`src/rtl/control_word_sequencer_pkg.sv`:
```
// Shared types and bit positions for the ICW/OCW control word sequencer.
// The flag vector packs the five write requests so one edge detector serves all of them.
package control_word_sequencer_pkg;

   typedef enum logic [2:0] {
      ST_UNINIT,
      ST_WAIT_ICW2,
      ST_WAIT_ICW3,
      ST_WAIT_ICW4,
      ST_READY
   } cws_state_e;

   localparam int NUM_FLAGS    = 5;
   localparam int FLAG_ICW1    = 0;
   localparam int FLAG_ICW2_4  = 1;
   localparam int FLAG_OCW1    = 2;
   localparam int FLAG_OCW2    = 3;
   localparam int FLAG_OCW3    = 4;

   localparam int ICW1_IC4     = 0;
   localparam int ICW1_SNGL    = 1;
   localparam int ICW1_LTIM    = 3;
   localparam int OCW3_ESMM    = 6;
   localparam int OCW3_SMM     = 5;
   localparam int OCW3_P       = 2;
   localparam int OCW3_RR      = 1;
   localparam int OCW3_RIS     = 0;

   localparam logic [2:0] OCW2_NS_EOI       = 3'b001;
   localparam logic [2:0] OCW2_SP_EOI       = 3'b011;
   localparam logic [2:0] OCW2_ROT_NS_EOI   = 3'b101;
   localparam logic [2:0] OCW2_SET_ROT_AEOI = 3'b100;
   localparam logic [2:0] OCW2_CLR_ROT_AEOI = 3'b000;
   localparam logic [2:0] OCW2_ROT_SP_EOI   = 3'b111;
   localparam logic [2:0] OCW2_SET_PRIO     = 3'b110;

   // Every programmed control bit plus the three command pulses, held as one record.
   typedef struct packed {
      logic       ltim;
      logic       single_mode;
      logic       ic4;
      logic [4:0] vector_base;
      logic [7:0] cascade_config;
      logic       upm;
      logic       aeoi;
      logic [1:0] buffered_mode;
      logic       sfnm;
      logic [7:0] imr;
      logic       ocw2_valid;
      logic [2:0] ocw2_cmd;
      logic [2:0] ocw2_level;
      logic       rotate_on_aeoi;
      logic       special_mask_mode;
      logic       read_isr;
      logic       poll_pulse;
      logic       init_pulse;
   } cws_regs_t;

endpackage

```
`src/rtl/control_word_sequencer_strobe_edge_detect.sv`:
```
// Turns level write-request flags into single-cycle fire strobes.
// History clears on reset so a flag already high at release fires once.
module strobe_edge_detect #(
   parameter int WIDTH       = 5,
   parameter bit EDGE_DETECT = 1'b1
) (
   input  logic             clk,
   input  logic             reset,
   input  logic [WIDTH-1:0] flags_i,
   output logic [WIDTH-1:0] fire_o
);

   logic [WIDTH-1:0] prev_q;

   always_ff @(posedge clk) begin
      if (reset) begin
         prev_q <= '0;
      end else begin
         prev_q <= flags_i;
      end
   end

   generate
      if (EDGE_DETECT) begin : g_edge
         assign fire_o = flags_i & ~prev_q;
      end else begin : g_level
         assign fire_o = flags_i;
      end
   endgenerate

endmodule

```
`src/rtl/control_word_sequencer.sv`:
```
// Sequences ICW1..ICW4 initialization and decodes OCW1..OCW3 writes,
// holding every programmed control register for the interrupt controller core.
module control_word_sequencer
   import control_word_sequencer_pkg::*;
#(
   parameter bit EDGE_DETECT = 1'b1
) (
   input  logic       clk,
   input  logic       reset,
   input  logic [7:0] internal_data_bus,
   input  logic       ICW1,
   input  logic       ICW2_4,
   input  logic       OCW1,
   input  logic       OCW2,
   input  logic       OCW3,
   output logic       init_done,
   output logic       init_pulse,
   output logic       ltim,
   output logic       single_mode,
   output logic [4:0] vector_base,
   output logic [7:0] cascade_config,
   output logic       upm,
   output logic       aeoi,
   output logic [1:0] buffered_mode,
   output logic       sfnm,
   output logic [7:0] imr,
   output logic       ocw2_valid,
   output logic [2:0] ocw2_cmd,
   output logic [2:0] ocw2_level,
   output logic       rotate_on_aeoi,
   output logic       special_mask_mode,
   output logic       read_isr,
   output logic       poll_pulse
);

   logic [NUM_FLAGS-1:0] flags;
   logic [NUM_FLAGS-1:0] fire;
   cws_state_e           state_q, state_d;
   cws_regs_t            regs_q, regs_d;
   logic [7:0]           d;

   assign d = internal_data_bus;

   always_comb begin
      flags              = '0;
      flags[FLAG_ICW1]   = ICW1;
      flags[FLAG_ICW2_4] = ICW2_4;
      flags[FLAG_OCW1]   = OCW1;
      flags[FLAG_OCW2]   = OCW2;
      flags[FLAG_OCW3]   = OCW3;
   end

   strobe_edge_detect #(
      .WIDTH       (NUM_FLAGS),
      .EDGE_DETECT (EDGE_DETECT)
   ) u_edge (
      .clk     (clk),
      .reset   (reset),
      .flags_i (flags),
      .fire_o  (fire)
   );

   always_ff @(posedge clk) begin
      if (reset) begin
         state_q <= ST_UNINIT;
         regs_q  <= '0;
      end else begin
         state_q <= state_d;
         regs_q  <= regs_d;
      end
   end

   always_comb begin
      state_d           = state_q;
      regs_d            = regs_q;
      regs_d.init_pulse = 1'b0;
      regs_d.ocw2_valid = 1'b0;
      regs_d.poll_pulse = 1'b0;

      // ICW1 restarts initialization from any state and swallows every other flag.
      if (fire[FLAG_ICW1]) begin
         state_d                  = ST_WAIT_ICW2;
         regs_d.init_pulse        = 1'b1;
         regs_d.ltim              = d[ICW1_LTIM];
         regs_d.single_mode       = d[ICW1_SNGL];
         regs_d.ic4               = d[ICW1_IC4];
         regs_d.imr               = '0;
         regs_d.special_mask_mode = 1'b0;
         regs_d.read_isr          = 1'b0;
         regs_d.rotate_on_aeoi    = 1'b0;
         regs_d.ocw2_cmd          = '0;
         regs_d.ocw2_level        = '0;
         regs_d.cascade_config    = '0;
         regs_d.upm               = 1'b0;
         regs_d.aeoi              = 1'b0;
         regs_d.buffered_mode     = '0;
         regs_d.sfnm              = 1'b0;
      end else begin
         unique case (state_q)
            ST_WAIT_ICW2: begin
               if (fire[FLAG_ICW2_4]) begin
                  regs_d.vector_base = d[7:3];
                  if (!regs_q.single_mode) begin
                     state_d = ST_WAIT_ICW3;
                  end else if (regs_q.ic4) begin
                     state_d = ST_WAIT_ICW4;
                  end else begin
                     state_d = ST_READY;
                  end
               end
            end
            ST_WAIT_ICW3: begin
               if (fire[FLAG_ICW2_4]) begin
                  regs_d.cascade_config = d;
                  state_d = regs_q.ic4 ? ST_WAIT_ICW4 : ST_READY;
               end
            end
            ST_WAIT_ICW4: begin
               if (fire[FLAG_ICW2_4]) begin
                  regs_d.sfnm          = d[4];
                  regs_d.buffered_mode = d[3:2];
                  regs_d.aeoi          = d[1];
                  regs_d.upm           = d[0];
                  state_d              = ST_READY;
               end
            end
            ST_READY: begin
               // A0=1 writes mean IMR once operational; ICW2_4 is dropped here.
               if (fire[FLAG_OCW1]) begin
                  regs_d.imr = d;
               end
               if (fire[FLAG_OCW2]) begin
                  regs_d.ocw2_valid = 1'b1;
                  regs_d.ocw2_cmd   = d[7:5];
                  regs_d.ocw2_level = d[2:0];
                  if (d[7:5] == OCW2_SET_ROT_AEOI) begin
                     regs_d.rotate_on_aeoi = 1'b1;
                  end else if (d[7:5] == OCW2_CLR_ROT_AEOI) begin
                     regs_d.rotate_on_aeoi = 1'b0;
                  end
               end
               if (fire[FLAG_OCW3]) begin
                  if (d[OCW3_ESMM]) begin
                     regs_d.special_mask_mode = d[OCW3_SMM];
                  end
                  if (d[OCW3_RR]) begin
                     regs_d.read_isr = d[OCW3_RIS];
                  end
                  regs_d.poll_pulse = d[OCW3_P];
               end
            end
            default: begin
            end
         endcase
      end
   end

   assign init_done         = (state_q == ST_READY);
   assign init_pulse        = regs_q.init_pulse;
   assign ltim              = regs_q.ltim;
   assign single_mode       = regs_q.single_mode;
   assign vector_base       = regs_q.vector_base;
   assign cascade_config    = regs_q.cascade_config;
   assign upm               = regs_q.upm;
   assign aeoi              = regs_q.aeoi;
   assign buffered_mode     = regs_q.buffered_mode;
   assign sfnm              = regs_q.sfnm;
   assign imr               = regs_q.imr;
   assign ocw2_valid        = regs_q.ocw2_valid;
   assign ocw2_cmd          = regs_q.ocw2_cmd;
   assign ocw2_level        = regs_q.ocw2_level;
   assign rotate_on_aeoi    = regs_q.rotate_on_aeoi;
   assign special_mask_mode = regs_q.special_mask_mode;
   assign read_isr          = regs_q.read_isr;
   assign poll_pulse        = regs_q.poll_pulse;

endmodule
```
`config.mk`:
```
export PLATFORM = ihp-sg13g2
export DESIGN_NAME = control_word_sequencer
export DESIGN_NICKNAME = d
export VERILOG_FILES = /design/src/rtl/control_word_sequencer_pkg.sv /design/src/rtl/control_word_sequencer_strobe_edge_detect.sv /design/src/rtl/control_word_sequencer.sv
export SDC_FILE = /design/constraint.sdc
export NUM_CORES = 1
export LEC_CHECK = 0
export BUFFER_PORTS_ARGS = -buffer_cell sg13g2_buf_2
export CORE_MARGIN = 24
export CORE_UTILIZATION = 35
export CTS_CLUSTER_DIAMETER = 150
export DETAILED_ROUTE_END_ITERATION = 7
export SETUP_SLACK_MARGIN = 0.05
export SLEW_MARGIN = 10
export SYNTH_ARGS = -nofsm -noshare
export SYNTH_HDL_FRONTEND = slang
export SYNTH_SLANG_ARGS = --single-unit
```
`constraint.sdc`:
```
create_clock -name clk -period 1.4 [get_ports clk]
set_clock_uncertainty 0.2 [all_clocks]
set_input_delay 0.07 -clock clk [delete_from_list [all_inputs] [get_ports clk]]
set_output_delay 0.07 -clock clk [all_outputs]
set_load 0.02 [all_outputs]
```
`ihp-sg13g2_excerpts/config.mk`:
```
# Some lines of ihp-sg13g2/config.mk
# A value set with ?= is a default, which the design's own settings replace.
export DONT_USE_CELLS += \
sg13g2_lgcp_1 \
sg13g2_sighold \
sg13g2_slgcp_1 \
sg13g2_dfrbp_2
export MIN_ROUTING_LAYER    ?= Metal2
export MAX_ROUTING_LAYER    ?= Metal5
```
`ihp-sg13g2_excerpts/tech.lef`:
```
# Some lines of ihp-sg13g2/lef/sg13g2_tech.lef
LAYER Metal1
  TYPE ROUTING ;
  DIRECTION HORIZONTAL ;
  PITCH 0.42 ;
  WIDTH 0.16 ;
END Metal1
LAYER Metal2
  TYPE ROUTING ;
  DIRECTION VERTICAL ;
  PITCH 0.48 ;
  WIDTH 0.20 ;
END Metal2
LAYER Metal3
  TYPE ROUTING ;
  DIRECTION HORIZONTAL ;
  PITCH 0.42 ;
  WIDTH 0.20 ;
END Metal3
LAYER Metal4
  TYPE ROUTING ;
  DIRECTION VERTICAL ;
  PITCH 0.48 ;
  WIDTH 0.20 ;
END Metal4
LAYER Metal5
  TYPE ROUTING ;
  DIRECTION HORIZONTAL ;
  PITCH 0.42 ;
  WIDTH 0.20 ;
END Metal5
# Some lines of ihp-sg13g2/lef/sg13g2_stdcell.lef
SITE CoreSite
  CLASS CORE ;
  SIZE 0.48 BY 3.78 ;
END CoreSite
```
`ihp-sg13g2_excerpts/setRC.tcl`:
```
# Some lines of ihp-sg13g2/setRC.tcl
# Resistance in kohm and capacitance in pF, per um of wire. Final timing uses extracted values instead.
set_layer_rc -layer Metal2 -resistance 2.53519E-03 -capacitance 1.69121E-04
set_layer_rc -layer Metal3 -resistance 1.54329E-03 -capacitance 1.82832E-04
set_layer_rc -layer Metal4 -resistance 6.31424E-04 -capacitance 1.66454E-04
set_layer_rc -layer Metal5 -resistance 6.84051E-04 -capacitance 8.57431E-05
set_wire_rc -signal -resistance 2.07259E-03 -capacitance 1.73072E-04
set_wire_rc -clock -resistance 2.48603E-03 -capacitance 1.44812E-04
```
`ihp-sg13g2_excerpts/cells.lib`:
```
/* Parts of the Liberty data used for synthesis and timing (excerpt, values as in the source).
   Cells: for some kinds of gate, the type with the most instances after synthesis of run 1. Some
   cells of the worst setup path after layout of run 1 are included. Delay tables are given for some
   arcs of that path, cut to the rows and columns near its slews and loads. Of an arc's conditions,
   only those that set its delay on the path are kept. The other tables are samples, cut to their
   first index points. Other cells, attributes and tables are omitted. */
/* ihp-sg13g2/lib/sg13g2_stdcell_typ_1p20V_25C.lib */
library (sg13g2_stdcell_typ_1p20V_25C) {
  delay_model : table_lookup;
  capacitive_load_unit (1,pf);
  leakage_power_unit : "1pW";
  time_unit : "1ns";
  voltage_unit : "1V";
  nom_temperature : 25;
  nom_voltage : 1.2;
  operating_conditions (sg13g2_stdcell_typ_1p20V_25C) {
    process : 1;
    temperature : 25;
    voltage : 1.2;
  }
  lu_table_template (TIMING_DELAY_7x7ds1) {
    variable_1 : input_net_transition;
    variable_2 : total_output_net_capacitance;
  }
  power_lut_template (passive_POWER_7x1ds1) {
    variable_1 : input_transition_time;
  }
  cell (sg13g2_a21oi_1) {
    area : 9.072;
    cell_leakage_power : 114.477;
    pin (Y) {
      direction : "output";
      function : "!((A1*A2)+B1)";
      max_capacitance : 0.3;
    }
    pin (A1) {
      direction : "input";
      capacitance : 0.00301392;
      rise_capacitance : 0.00298592;
      fall_capacitance : 0.00304192;
    }
    pin (A2) {
      direction : "input";
      capacitance : 0.00304949;
      rise_capacitance : 0.00309582;
      fall_capacitance : 0.00300316;
    }
    pin (B1) {
      direction : "input";
      capacitance : 0.00287829;
      rise_capacitance : 0.0029488;
      fall_capacitance : 0.00280779;
    }
  }
  cell (sg13g2_buf_1) {
    area : 7.2576;
    cell_leakage_power : 110.317;
    pin (X) {
      direction : "output";
      function : "A";
      max_capacitance : 0.3;
    }
    pin (A) {
      direction : "input";
      capacitance : 0.00226339;
      rise_capacitance : 0.00229273;
      fall_capacitance : 0.00223405;
    }
  }
  cell (sg13g2_buf_2) {
    area : 9.072;
    pin (X) {
      direction : "output";
      function : "A";
      max_capacitance : 0.6;
      timing () {
        related_pin : "A";
        timing_sense : positive_unate;
        timing_type : combinational;
        cell_rise (TIMING_DELAY_7x7ds1) {
          index_1 ("0.0966, 0.174, 0.3294");
          index_2 ("0.001, 0.0468");
          values ( \
            "0.0935084, 0.164723", \
            "0.117733, 0.190429", \
            "0.152792, 0.229717" \
          );
        }
      }
    }
    pin (A) {
      direction : "input";
      capacitance : 0.00261926;
      rise_capacitance : 0.002663;
      fall_capacitance : 0.00257552;
    }
  }
  cell (sg13g2_dfrbpq_1) {
    area : 48.9888;
    cell_leakage_power : 510.516;
    pin (Q) {
      direction : "output";
      function : "IQ";
      max_capacitance : 0.3;
      timing () {
        related_pin : "CLK";
        timing_sense : non_unate;
        timing_type : rising_edge;
        cell_fall (TIMING_DELAY_7x7ds1) {
          index_1 ("0.0186, 0.0966");
          index_2 ("0.001, 0.0234, 0.039, 0.0648");
          values ( \
            "0.154285, 0.209118, 0.243731, 0.300859", \
            "0.191894, 0.246853, 0.281603, 0.338701" \
          );
        }
      }
    }
    pin (CLK) {
      direction : "input";
      capacitance : 0.00276968;
      rise_capacitance : 0.00296935;
      fall_capacitance : 0.00253673;
      internal_power () {
        rise_power (passive_POWER_7x1ds1) {
          index_1 ("0.0186, 0.0966");
          values ( \
            "0.0110468, 0.0106605" \
          );
        }
      }
    }
    pin (D) {
      direction : "input";
      capacitance : 0.00141962;
      rise_capacitance : 0.00140953;
      fall_capacitance : 0.00142972;
    }
    pin (RESET_B) {
      direction : "input";
      capacitance : 0.00508666;
      rise_capacitance : 0.00509659;
      fall_capacitance : 0.00507838;
    }
    ff (IQ,IQN) {
      clear : "RESET_B'";
      clocked_on : "CLK";
      next_state : "D";
    }
  }
  cell (sg13g2_nand2_1) {
    area : 7.2576;
    cell_leakage_power : 81.2456;
    pin (Y) {
      direction : "output";
      function : "!(A*B)";
      max_capacitance : 0.3;
    }
    pin (A) {
      direction : "input";
      capacitance : 0.00288593;
      rise_capacitance : 0.00292764;
      fall_capacitance : 0.00284422;
    }
    pin (B) {
      direction : "input";
      capacitance : 0.00297812;
      rise_capacitance : 0.00309603;
      fall_capacitance : 0.0028602;
    }
  }
  cell (sg13g2_nand2b_2) {
    area : 14.5152;
    pin (Y) {
      direction : "output";
      function : "!(!A_N*B)";
      max_capacitance : 0.6;
      timing () {
        related_pin : "A_N";
        timing_sense : positive_unate;
        timing_type : combinational;
        cell_fall (TIMING_DELAY_7x7ds1) {
          index_1 ("0.0186, 0.0966");
          index_2 ("0.001, 0.0468");
          values ( \
            "0.0842136, 0.188233", \
            "0.122387, 0.226631" \
          );
        }
      }
    }
    pin (A_N) {
      direction : "input";
      capacitance : 0.00219968;
      rise_capacitance : 0.00223209;
      fall_capacitance : 0.00216728;
    }
    pin (B) {
      direction : "input";
      capacitance : 0.00561566;
      rise_capacitance : 0.00570838;
      fall_capacitance : 0.00552294;
    }
  }
  cell (sg13g2_nand3_1) {
    area : 9.072;
    pin (Y) {
      direction : "output";
      function : "!(A*B*C)";
      max_capacitance : 0.3;
      timing () {
        related_pin : "C";
        timing_sense : negative_unate;
        timing_type : combinational;
        cell_fall (TIMING_DELAY_7x7ds1) {
          index_1 ("0.0186, 0.0966");
          index_2 ("0.001, 0.0234");
          values ( \
            "0.0571511, 0.192513", \
            "0.0828929, 0.223763" \
          );
        }
      }
    }
    pin (A) {
      direction : "input";
      capacitance : 0.00287977;
      rise_capacitance : 0.00291574;
      fall_capacitance : 0.0028438;
    }
    pin (B) {
      direction : "input";
      capacitance : 0.00300949;
      rise_capacitance : 0.00311491;
      fall_capacitance : 0.00290407;
    }
    pin (C) {
      direction : "input";
      capacitance : 0.00297917;
      rise_capacitance : 0.00310025;
      fall_capacitance : 0.00285809;
    }
  }
  cell (sg13g2_nor4_2) {
    area : 21.7728;
    pin (Y) {
      direction : "output";
      function : "!(A+B+C+D)";
      max_capacitance : 0.6;
      timing () {
        related_pin : "C";
        timing_sense : negative_unate;
        timing_type : combinational;
        cell_rise (TIMING_DELAY_7x7ds1) {
          index_1 ("0.0186, 0.0966, 0.174");
          index_2 ("0.001, 0.0468");
          values ( \
            "0.0914896, 0.366506", \
            "0.115165, 0.392629", \
            "0.13108, 0.416917" \
          );
        }
      }
    }
    pin (A) {
      direction : "input";
      capacitance : 0.00575888;
      rise_capacitance : 0.00569235;
      fall_capacitance : 0.0058254;
    }
    pin (B) {
      direction : "input";
      capacitance : 0.00571716;
      rise_capacitance : 0.00569981;
      fall_capacitance : 0.0057345;
    }
    pin (C) {
      direction : "input";
      capacitance : 0.00567206;
      rise_capacitance : 0.00570015;
      fall_capacitance : 0.00564397;
    }
    pin (D) {
      direction : "input";
      capacitance : 0.00553397;
      rise_capacitance : 0.00571868;
      fall_capacitance : 0.00534926;
    }
  }
  cell (sg13g2_o21ai_1) {
    area : 9.072;
    cell_leakage_power : 126.64;
    pin (Y) {
      direction : "output";
      function : "!((A1+A2)*B1)";
      max_capacitance : 0.3;
      timing () {
        related_pin : "B1";
        timing_sense : negative_unate;
        timing_type : combinational;
        when : "(!A1 * A2)";
        cell_rise (TIMING_DELAY_7x7ds1) {
          index_1 ("0.0186, 0.0966, 0.174");
          index_2 ("0.001, 0.0234");
          values ( \
            "0.0262113, 0.103863", \
            "0.049992, 0.147256", \
            "0.0625123, 0.18345" \
          );
        }
      }
    }
    pin (A1) {
      direction : "input";
      capacitance : 0.00337155;
      rise_capacitance : 0.00346418;
      fall_capacitance : 0.00327892;
    }
    pin (A2) {
      direction : "input";
      capacitance : 0.0033406;
      rise_capacitance : 0.00352754;
      fall_capacitance : 0.00315366;
    }
    pin (B1) {
      direction : "input";
      capacitance : 0.00320963;
      rise_capacitance : 0.00329962;
      fall_capacitance : 0.00311964;
    }
  }
}
```
Word level (Yosys, flattened, before mapping) --
Cells that the tools add are included.
Word-level totals: latch bits 0, memories 0, bits in read-only memories 0, bits in registers 49, input bits 15, memory bits (writable) 0, word-level logic and storage cells 65
Operators by class: equality and inequality tests 11, reductions and logical operators 17, $add $sub $neg 0, divide/modulo/power cells 0, order comparisons 0, shift-type cells 0, multiply operators 0, bitwise logic cells 5, mux-type cells 11
Operators with widths (number):
- 3-bit 2-to-1 mux | 5
- 3-bit AND reduction | 4
- 3-bit inequality test (second input constant) | 3
- 3-bit one-hot mux with 3 select lines | 1
- 8-bit 2-to-1 mux | 1
- 2-bit AND reduction | 4
- 4-bit AND reduction | 2
- 3-bit by 2-bit == test with 1-bit output (second input constant) | 2
- 3-bit == test (second input constant) | 2
- 2-bit inequality test (second input constant) | 3
- 5-bit bitwise AND | 1
- 5-bit NOT | 1
- 1-bit 2-to-1 mux | 4
- 4-bit nonzero test | 1
- 4-bit OR reduction | 1
- 3-bit by 1-bit == test with 1-bit output (second input constant) | 1
- 3-bit zero test | 1
- 1-bit NOT | 3
- 3-bit nonzero test | 1
- 3-bit OR reduction | 1
- 2-bit nonzero test | 1
- 2-bit OR reduction | 1

Logic depth before layout (Yosys ltp) --
Gate-level depths: netlist of run 1.
word-level depth 5, depth in mapped cells 6

Hierarchy --
From an unflattened synthesis of run 1, not the netlist that was laid out.
Unflattened totals: cells, all modules 254, area total of the unflattened synthesis 4151.3 um^2
Modules (own cells, without submodules):
- control_word_sequencer | instances 1, area each 3808.4 um^2, cells an instance 238
- strobe_edge_detect | instances 1, area each 342.9 um^2, cells an instance 16

Least setup slack after synthesis of run 1 --
OpenSTA, ideal clock, no wires.
kind reg2reg, start point register state_q[0], end point register regs_q (netlist bit imr[5]), cell stages (with the launch flop) 6, period minus slack after synthesis 1.185 ns, required time 1.073 ns, setup slack 0.215 ns, library setup time 0.127 ns, path buffers 1, data arrival time 0.858 ns, path through dfrbpq_1 > nand2b_2 > nor4_2 > buf_8 > nand3_1 > o21ai_1
Between the ends: longest elaborated chain between the ends 2
Ends and longest elaborated chain:
- start: declaration | RTL line control_word_sequencer.sv:38 | cws_state_e state_q, state_d;
- start signal: assignment | RTL line control_word_sequencer.sv:68 | state_q <= state_d;
- 3-bit == test | RTL line control_word_sequencer.sv:99 | unique case (state_q)
- 2-bit AND reduction (no source line)
- end signal: assignment | RTL line control_word_sequencer.sv:69 | regs_q <= regs_d;
- end: declaration | RTL line control_word_sequencer.sv:39 | cws_regs_t regs_q, regs_d;
Every way passes these cells. A chain may end at the register's enable or synchronous reset.

Worst setup path after layout of run 1 --
start point register state_q[0], end point register regs_q (netlist bit imr[0])
The elaborated chain is that of the path after synthesis.

Use of the excerpt's cells after synthesis of run 1 --
Instances and area:
- dfrbpq_1 | number 49, area of all instances 2400.5 um^2
- nand2_1 | number 38, area of all instances 275.8 um^2
- buf_1 | number 35, area of all instances 254.0 um^2
- o21ai_1 | number 29, area of all instances 263.1 um^2
- nand3_1 | number 28, area of all instances 254.0 um^2
- a21oi_1 | number 11, area of all instances 99.8 um^2
- nor4_2 | number 3, area of all instances 65.3 um^2
- buf_2 | number 2, area of all instances 18.1 um^2
- nand2b_2 | number 1, area of all instances 14.5 um^2
- types not in the excerpt (17) | number 48, area of all instances 509.8 um^2
- all cells | number 244, area of all instances 4155.0 um^2

Slew, load and delay along the final worst setup path of run 1 --
With extracted wires. A load is pins plus wire; the timer also models wire resistance, so a delay can differ from the table's value at that load.
Launch: kind reg2reg, launch clock arrival 0.2307 ns
Arc by arc:
- dfrbpq_1 | arc CLK->Q, transitions rise->fall, wire delay to the input 0.0000 ns, input slew 0.0485 ns, fanout 7, output load 0.0266 pF, arc delay 0.2306 ns, arrival at the output 0.4613 ns
- nand2b_2 | arc A_N->Y, transitions fall->fall, wire delay to the input 0.0000 ns, input slew 0.0873 ns, fanout 5, output load 0.0248 pF, arc delay 0.1719 ns, arrival at the output 0.6332 ns
- nor4_2 | arc C->Y, transitions fall->rise, wire delay to the input 0.0001 ns, input slew 0.0989 ns, fanout 4, output load 0.0135 pF, arc delay 0.1916 ns, arrival at the output 0.8249 ns
- buf_2 | arc A->X, transitions rise->rise, wire delay to the input 0.0002 ns, input slew 0.1726 ns, fanout 8, output load 0.0349 pF, arc delay 0.1708 ns, arrival at the output 0.9960 ns
- nand3_1 | arc C->Y, transitions rise->fall, wire delay to the input 0.0003 ns, input slew 0.0829 ns, fanout 1, output load 0.0066 pF, arc delay 0.1135 ns, arrival at the output 1.1097 ns
- o21ai_1 | arc B1->Y, transitions fall->rise, wire delay to the input 0.0001 ns, input slew 0.0870 ns, fanout 1, output load 0.0024 pF, arc delay 0.0530 ns, arrival at the output 1.1628 ns
At the end point: data arrival time 1.1628 ns, required time 1.3061 ns, setup slack 0.1433 ns

==> impl_metrics.env, run 1 <==
export IMPL_period_needed_ns=1.26
export IMPL_grt_ovfl_total=0
export IMPL_yosysMostFrequentCell="dfrbpq_1"
export IMPL_dp_hpwl_microns=6420
export IMPL_drc_errors=0
export IMPL_relSlewSlack_pct=91.7
export IMPL_rsz0062_at_grt="no"
export IMPL_cts_buffer_depth=2
export IMPL_track_usage_pct=4.59
export IMPL_yosysUniqueCellTypes=26
export IMPL_crit_arrival_ns=1.16
export IMPL_post_route_period_util_pct=89.8
export IMPL_finalSetupTns_ns=0
export IMPL_cp_end_kind="flip-flop"
export IMPL_synth_seq_area_share_pct=57.8
export IMPL_layout_drive_gt1_share_pct=20.3
export IMPL_cts_tree="done"
export IMPL_io_buffers=55
export IMPL_p_leak_uw=0.410
export IMPL_setup_viol=0
export IMPL_die_y_microns=157
export IMPL_cp_start_kind="flip-flop"
export IMPL_cts_htree_levels=3
export IMPL_grt_start_max_net_pins=9
export IMPL_num_rows=28
export IMPL_powerDensity_nw_per_um2=502
export IMPL_nNetsFinal=374
export IMPL_slew_viol_final=0
export IMPL_cts_buffers=9
export IMPL_drv_fanout=0
export IMPL_crit_family="simple AND/OR/NAND/NOR gates"
export IMPL_place_congestion=0.495
export IMPL_firstDrtPassIters=4
export IMPL_critPathRequiredTime_ns=1.31
export IMPL_tightest_slew_ns=0.208
export IMPL_drt_initial_drc_count=68
export IMPL_p_total_uw=2640
export IMPL_final_antenna_net_count=0
export IMPL_finalHoldViolations=0
export IMPL_grt_pass1_vias=1874
export IMPL_routed_wl_microns=8120
export IMPL_vias_per_cell=4.95
export IMPL_critical_path_class="reg -> reg"
export IMPL_antenna_found_initial=0
export IMPL_cp_num_buf_inv=1
export IMPL_path_cells="nand2b_2, nor4_2, buf_2, nand3_1, o21ai_1"
export IMPL_start_util_pct=36.2
export IMPL_ys_warn_count=1
export IMPL_avgSynthCellArea_sq_um=17.0
export IMPL_max_cap_violations=0
export IMPL_cts_sinks=49
export IMPL_synth_top_area_share_pct=57.8
export IMPL_die_area_sq_um=24600
export IMPL_wirelength_metal2_microns=4360
export IMPL_fillers=703
export IMPL_crit_path_max_fanout=8
export IMPL_clkSlewWorstSetupHoldPaths_ns=0.05
export IMPL_area_growth_pct=26.7
export IMPL_synth_area_leader_cell="dfrbpq_1"
export IMPL_synth_cells=244
export IMPL_metal4RoutedLength_microns=88
export IMPL_die_width_microns=157
export IMPL_clock_root_buffer="buf_4"
export IMPL_ir_worst_vdd_mv=7.06
export IMPL_min_path_type="reg -> reg"
export IMPL_nWellTaps=0
export IMPL_num_io_pins=56
export IMPL_cp_slowest_cell="dfrbpq_1"
export IMPL_n_antenna_cell=0
export IMPL_grt_pass1_wl_microns=12200
export IMPL_dr_total_vias=1802
export IMPL_netlist_area_sq_um=4150
export IMPL_status="complete, no violations"
export IMPL_wl_per_cell_microns=22.3
export IMPL_max_freq_ghz=0.796
export IMPL_ys_flop_type="dfrbpq_1"
export IMPL_core_area_sq_um=11500
export IMPL_ys_seq_elements=49
export IMPL_synthTopCellsByArea="dfrbpq_1 (58%), nand2_1 (6.6%), o21ai_1 (6.3%), buf_1 (6.1%), nand3_1 (6.1%)"
export IMPL_wl_metal3_microns=3670
export IMPL_synth_common_cells="dfrbpq_1 (49), nand2_1 (38), buf_1 (35), o21ai_1 (29), nand3_1 (28)"
export IMPL_clock_latency_ns=0.23
export IMPL_slowest_delay_ns=0.23
## metal layers
metal / track usage [%] / part of all wire, %
Metal2: 11.1 / 54
Metal3: 7.66 / 45
Metal4: 0 / 1.1
Metal5: 0 / 0
## cells by family after synthesis
logic type / synth area share, %
buf+inv: 9.34
mux: 0.873
other cells: 0.175
flops: 57.8
simple gates: 22.8
compound gates: 9.08
## sequential cells by signal (all words and copies together), names as in the netlist, 2 cells and up
register and flops:
vector_base 5, imr 8, u_edge.prev_q 5, ocw2_cmd 3, ocw2_level 3, state_q 3, buffered_mode 2, cascade_config 8
## final timing paths
path / start / endpoint / slack [ns] / cells after the start
worst max-delay path: state_q[0] / imr[0] / 0.14 / 5
worst min-delay path: u_edge.prev_q[0] / init_pulse / 0.09 / 1
worst max register to register: state_q[0] / imr[0] / 0.14 / 5
worst min register to register: u_edge.prev_q[0] / init_pulse / 0.09 / 1
## worst register-to-register path, stage by stage, from the launching register on
cell,delay [ns]
dfrbpq_1,0.23
nand2b_2,0.17
nor4_2,0.19
buf_2,0.17
nand3_1,0.11
o21ai_1,0.05
## placed cells by master, fill, tap and decap left out, drive strengths merged, types with 2 or more instances in the layout
master,count
nand2b,9
nor2b,8
dlygate4sd3,16
nor4,5
buf,91
inv,10
nor2,8
nand4,2
tiehi,49
mux2,2
nand3,28
o21ai,29
nand2,38
dfrbpq,49
a21oi,11
and2,5
## where the power goes
| group | internal (uW) | switching, uW | total [uW] |
|---|---|---|---|
| combinational | 68.0 | 86.6 | 155 |
| sequential | 1910 | 9.48 | 1920 |
| clock | 252 | 315 | 567 |
| total | 2230 | 411 | 2640 |
## stage by stage
stage          area, sq um  instances  hold WS [ns]  utilization, %  setup slack, ns
3_3_place_gp          4800        328        0.0449            41.8            0.159
3_5_place_dp          4800        328        0.0477            41.8            0.118
6_report              5260        364        0.0882            45.8            0.143
2_1_floorplan         4500        292       -0.0773               -            0.215
5_1_grt               5260        364         0.105            45.8           0.0549
4_1_cts               5230        360        0.0716            45.6           0.0831
## area by class of cell
type | instances | area (sq um) | area share, %
Tie cell | 49 | 356 | 6.76
Sequential cell | 49 | 2400 | 45.6
Clock buffer | 9 | 131 | 2.48
Clock inverter | 7 | 38.1 | 0.724
Inverter | 3 | 16.3 | 0.310
Timing Repair Buffer | 98 | 963 | 18.3
Multi-Input combinational cell | 149 | 1360 | 25.8
## what timing repair did
action,CTS,global route
endpoints found under the hold margin,48,0
resized for setup,0,1
setup buffers,0,4
hold buffers,16,0
endpoints found under the setup margin,0,14
(Power assumes the default switching activity.)
==> run 2: changes to the inputs <==
--- a/config.mk
+++ b/config.mk
@@ -5,6 +5,7 @@
 export SDC_FILE = /design/constraint.sdc
 export NUM_CORES = 1
 export LEC_CHECK = 0
+export ABC_AREA = 1
 export BUFFER_PORTS_ARGS = -buffer_cell sg13g2_buf_2
 export CORE_MARGIN = 24
 export CORE_UTILIZATION = 35
==> run 2 against run 1 <==
Effect of this change: clock power down 0.7%; sequential power about the same; power increased by 0.60%; wire length is 7.0% higher; sequential share of layout area decreased by 0.42 points; critical path depth grew 4; synthesized cell count rose by 8.2%; maximum frequency up 1.2%; largest cell class unchanged; first-iteration DRC count rose by 7.4%.
==> impl_metrics.env, run 2 <==
export IMPL_period_needed_ns=1.24
export IMPL_antenna_found_initial=0
export IMPL_stdcell_area_sq_um=5310
export IMPL_synth_comb_area_leader="simple AND/OR/NAND/NOR gates"
export IMPL_firstDrtPassIters=4
export IMPL_hold_start="vector_base[1]"
export IMPL_rsz0062_at_grt="no"
export IMPL_ys_seq_elements=49
export IMPL_post_route_period_util_pct=88.7
export IMPL_synth_area_leader_cell="dfrbpq_1"
export IMPL_crit_arrival_ns=1.16
export IMPL_cp_end_kind="flip-flop"
export IMPL_setup_viol=0
export IMPL_io_buffers=55
export IMPL_max_cap_violations=0
export IMPL_synth_seq_area_share_pct=57.0
export IMPL_setup_ws_ns=0.158
export IMPL_cts_htree_levels=3
export IMPL_cts_buffers=9
export IMPL_final_cell_mix="buf_2 (57), dfrbpq_1 (49), tiehi (49)"
export IMPL_dp_slack_ns=0.192
export IMPL_max_freq_ghz=0.805
export IMPL_status="complete, no violations"
export IMPL_cp_startpoint="ICW1"
export IMPL_synthSimpleGateAreaFrac_pct=22.0
export IMPL_nNetsFinal=387
export IMPL_place_area_sq_um=4850
export IMPL_track_usage_pct=4.97
export IMPL_nWellTaps=0
export IMPL_yosysUniqueCellTypes=22
export IMPL_dp_hpwl_microns=6970
export IMPL_mostFrequentLayoutCell="buf_2"
export IMPL_wirelength_metal2_microns=4630
export IMPL_num_rows=28
export IMPL_min_path_type="reg -> reg"
export IMPL_critPathRequiredTime_ns=1.32
export IMPL_cts_sinks=49
export IMPL_cts_tree="done"
export IMPL_ir_worst_vdd_mv=4.40
export IMPL_start_util_pct=36.4
export IMPL_drc_errors=0
export IMPL_r2r_start="state_q[1]"
export IMPL_avgSynthCellArea_sq_um=16.0
export IMPL_grt_pass1_wl_microns=13200
export IMPL_die_y_microns=158
export IMPL_finalHoldViolations=0
export IMPL_cts_buffer_depth=2
export IMPL_n_antenna_cell=0
export IMPL_finalSetupTns_ns=0
export IMPL_synth_common_cells="dfrbpq_1 (49), nand2_1 (38), nor2_1 (36), buf_1 (29), a21oi_1 (25)"
export IMPL_cp_start_kind="input port"
export IMPL_dr_total_vias=1810
export IMPL_clock_latency_ns=0.23
export IMPL_netlist_area_sq_um=4210
export IMPL_metal4RoutedLength_microns=170
export IMPL_routed_wl_microns=8690
export IMPL_crit_path_max_fanout=8
export IMPL_p_leak_uw=0.411
export IMPL_synthTopCellsByArea="dfrbpq_1 (57%), nand2_1 (6.5%), nor2_1 (6.2%), a21oi_1 (5.4%), buf_1 (5.0%)"
export IMPL_critical_path_class="in -> reg"
export IMPL_area_growth_pct=26.1
export IMPL_core_area_sq_um=11600
export IMPL_ys_warn_count=1
export IMPL_powerDensity_nw_per_um2=500
export IMPL_grt_pass1_vias=2042
export IMPL_yosysMostFrequentCell="dfrbpq_1"
export IMPL_wl_metal3_microns=3880
export IMPL_grt_ovfl_total=0
export IMPL_clkSlewWorstSetupHoldPaths_ns=0.05
export IMPL_final_antenna_net_count=0
export IMPL_die_area_sq_um=24900
export IMPL_grt_start_max_net_pins=9
export IMPL_vias_per_cell=4.80
export IMPL_place_congestion=0.478
export IMPL_synth_compound_area_share_pct=9.56
export IMPL_relSlewSlack_pct=87.4
export IMPL_synth_cells=264
export IMPL_muxShareOfSynthArea_pct=0
export IMPL_drt_initial_drc_count=73
export IMPL_tightest_slew_ns=0.315
export IMPL_slew_viol_final=0
export IMPL_ys_flop_type="dfrbpq_1"
export IMPL_die_width_microns=158
export IMPL_layout_drive_gt1_share_pct=24.1
export IMPL_num_io_pins=56
export IMPL_drv_fanout=0
export IMPL_wl_per_cell_microns=23.0
export IMPL_synth_top_area_share_pct=57.0
export IMPL_synth_xor_area_share_pct=0
export IMPL_clock_root_buffer="buf_4"
==> run 2: timing repair <==
action / 4_1_cts / 5_1_grt
gates resized for setup: 0 / 1
hold endpoints to repair: 44 / 0
setup buffers: 0 / 0
setup endpoints to repair: 0 / 3
hold buffers: 18 / 0
==> run 2: cells by family (layout without fill, tap and decap cells) <==
logic type             count (synthesis)  in the layout
and+or+nand+nor                      109            109
buffers and inverters                 63            128
DFF                                   49             49
AOI/OAI and AO/OA                     42             42
other                                  1             49
==> run 2: where the power goes <==
part	switching [uW]	internal (uW)	total, uW
clock network	311	252	563
registers	10.9	1910	1930
logic	98.8	68.9	168
total	420	2240	2660
==> run 2: worst paths after layout <==
kind / to / slack, ns / depth (start not counted)
min: vector_base[1] / 0.09 / 2
min reg2reg: vector_base[1] / 0.09 / 2
max: state_q[1] / 0.16 / 9
max reg2reg: imr[6] / 0.18 / 5
==> run 2: cell type report <==
cell class                      instances  area, sq um
Tie cell                               49          356
Timing Repair Buffer                   87          905
Inverter                               25          151
Fill cell                             724         6270
Multi-Input combinational cell        151         1330
Clock buffer                            9          131
Sequential cell                        49         2400
Clock inverter                          7         38.1
==> run 2: critical path: stages <==
cell	delay, ns
dlygate4sd3_1	0.36
buf_2	0.08
inv_2	0.04
nor2_2	0.05
nor2_2	0.14
inv_2	0.12
buf_2	0.14
a21oi_1	0.08
and2_1	0.10
==> run 2: stage by stage <==
stage          hold slack [ns]  utilization [%]  total power (uW)  cells
2_1_floorplan          -0.0485                -              2040    312
3_3_place_gp            0.0345             41.9              2090    343
3_5_place_dp            0.0404             41.9              2090    343
4_1_cts                 0.0999             45.8              2680    377
5_1_grt                  0.120             45.9              2750    377
6_report                0.0941             45.9              2660    377
==> run 2: routing by layer <==
layer	GRT usage [%]	part of all wire (%)
Metal2	12.3	53
Metal3	7.99	45
Metal4	0.112	2.0
Metal5	0	0
==> run 3: changes to the inputs <==
==> constraint.sdc (replaced) <==
create_clock -name clk -period 1 [get_ports clk]
set_clock_uncertainty 0.2 [all_clocks]
set_input_delay 0.05 -clock clk [delete_from_list [all_inputs] [get_ports clk]]
set_output_delay 0.05 -clock clk [all_outputs]
set_load 0.02 [all_outputs]
==> run 3 against run 2 <==
Effect of this change: the run now ends with negative hold slack, negative setup slack unresolved; wire length increased by 5.0%; final cell count grew 8.8%; register-to-register slack got worse by 0.33 ns; die area unchanged; clock-buffer cell count unchanged; flip-flop and latch count unchanged; largest power group unchanged; highest routed layer unchanged.
==> impl_metrics.env, run 3 (synthesis results as in run 2) <==
export IMPL_rsz0062_at_grt="yes"
export IMPL_antenna_found_initial=0
export IMPL_power_switching_uw=625
export IMPL_reg2regPathDepth=6
export IMPL_num_rows=28
export IMPL_die_area_sq_um=24900
export IMPL_final_antenna_net_count=0
export IMPL_core_area_sq_um=11600
export IMPL_mostFrequentLayoutCell="buf_2"
export IMPL_p_leak_uw=0.389
export IMPL_firstDrtPassIters=4
export IMPL_clockPowerShare_pct=21.1
export IMPL_seq_power_share_pct=71.0
export IMPL_drv_fanout=0
export IMPL_finalSetupTns_ns=-3.75
export IMPL_cp_start_kind="flip-flop"
export IMPL_die_width_microns=158
export IMPL_cts_sinks=49
export IMPL_p_comb_share_pct=8.0
export IMPL_max_cap_violations=0
export IMPL_final_cell_mix="buf_2 (63), tiehi (49), dfrbpq_1 (45)"
export IMPL_clock_root_buffer="buf_4"
export IMPL_nNetsFinal=420
export IMPL_powerDensity_nw_per_um2=641
export IMPL_post_route_util_pct=51.2
export IMPL_clock_latency_ns=0.24
export IMPL_setup_viol=42
export IMPL_max_freq_ghz=0.873
export IMPL_r2r_end="buffered_mode[0]"
export IMPL_critPathRequiredTime_ns=0.91
export IMPL_dp_hpwl_microns=6960
export IMPL_cp_end_kind="flip-flop"
export IMPL_cts_htree_levels=3
export IMPL_grt_pass1_wl_microns=13700
export IMPL_finalHoldViolations=1
export IMPL_grt_ovfl_total=0
export IMPL_area_growth_pct=40.7
export IMPL_cts_tree="done"
export IMPL_drc_errors=0
export IMPL_r2r_start="state_q[0]"
export IMPL_ir_worst_vdd_mv=13.4
export IMPL_cts_buffer_depth=2
export IMPL_grt_pass1_vias=2070
export IMPL_setup_ws_ns=-0.145
export IMPL_whs_ns=-0.0204
export IMPL_period_needed_ns=1.15
export IMPL_nWellTaps=0
export IMPL_grt_start_max_net_pins=9
export IMPL_fin_cells=410
export IMPL_crit_arrival_ns=1.05
export IMPL_cts_buffers=9
export IMPL_die_y_microns=158
export IMPL_drt_initial_drc_count=79
export IMPL_min_path_type="in -> reg"
export IMPL_place_congestion=0.496
export IMPL_status="finished with violations"
export IMPL_vias_per_cell=4.89
export IMPL_clkSlewWorstSetupHoldPaths_ns=0.05
export IMPL_tightest_slew_ns=0.137
export IMPL_num_io_pins=56
export IMPL_placed_cells=360
export IMPL_slew_viol_final=0
export IMPL_post_route_period_util_pct=115
export IMPL_wl_per_cell_microns=22.2
export IMPL_track_usage_pct=5.13
export IMPL_crit_end="buffered_mode[0]"
export IMPL_n_antenna_cell=0
export IMPL_crit_path_max_fanout=8
export IMPL_switching_share_pct=16.4
export IMPL_r2r_slack_ns=-0.15
export IMPL_start_util_pct=36.4
export IMPL_failed_checks="negative hold slack, negative setup slack"
export IMPL_dr_total_vias=2005
export IMPL_routed_wl_microns=9120
export IMPL_cp_startpoint="state_q[0]"
export IMPL_relSlewSlack_pct=94.5
export IMPL_layout_drive_gt1_share_pct=36.8
export IMPL_critical_path_class="reg -> reg"
export IMPL_io_buffers=55
export IMPL_p_int_uw=3170
-- run 3: changes by cell type in the layout (fill, tap and decap cells not counted), sizes merged --
cell and change:
buf +34, dlygate4sd3 -2, dlygate4sd2 +1
-- run 3: cell type report --
class,instances,area [sq um]
Fill cell,666,5660
Sequential cell,49,2410
Multi-Input combinational cell,151,1470
Timing Repair Buffer,120,1360
Tie cell,49,356
Inverter,25,165
Clock buffer,9,131
Clock inverter,7,38.1
-- run 3: metrics by stage --
stage                     instance area (sq um)  worst slack, ns  total power, uW
after global placement                     5160           -0.104             2960
final                                      5930           -0.145             3800
after detailed placement                   5160           -0.115             2960
after global routing                       5930           -0.201             3930
after CTS                                  5820           -0.135             3810
after floorplan                            4600          -0.0679             2860
-- run 3: worst min-delay path by stage --
| stage | startpoint | end | slack [ns] | cells after the start |
|---|---|---|---|---|
| 3_3_place_gp | ICW1 | u_edge.prev_q[0] | 0.02 | 3 |
| 4_1_cts | ICW2_4 | state_q[2] | -0.06 | 7 |
| 6_report | ICW1 | state_q[0] | -0.02 | 6 |
| 5_1_grt | ICW1 | state_q[0] | -0.01 | 6 |
| 3_5_place_dp | ICW2_4 | u_edge.prev_q[1] | 0.02 | 3 |
| 2_1_floorplan | ICW2_4 | u_edge.prev_q[1] | -0.07 | 2 |
-- run 3: per-layer routing --
layer | up-vias | track usage [%] | wire length, microns
Metal5 | - | 0 | 0
Metal4 | 0 | 0 | 198
Metal3 | 33 | 8.16 | 4180
Metal2 | 888 | 12.9 | 4740
Metal1 | 1084 | - | -
-- run 3: power groups by stage --
| stage | Sequential [uW] | Combinational, uW | Clock, uW |
|---|---|---|---|
| global placement | 2730 | 226 | 0 |
| finish | 2700 | 302 | 802 |
| global route | 2690 | 333 | 907 |
| CTS | 2690 | 289 | 826 |
| detailed placement | 2730 | 227 | 0 |
| floorplan | 2730 | 120 | 0 |
-- run 3: critical path, stage by stage (launching register included) --
cell and delay (ns):
dfrbpq_2 0.20, buf_1 0.10, nand3_1 0.14, nor2b_2 0.12
buf_8 0.11, o21ai_1 0.06, a21oi_1 0.09
-- run 3: what timing repair did --
item,CTS,global route
hold buffers,17,2
setup buffers,11,7
gates resized for setup,28,15
endpoints found under the setup margin,43,46
hold endpoints to repair,49,13
pin swaps,16,7
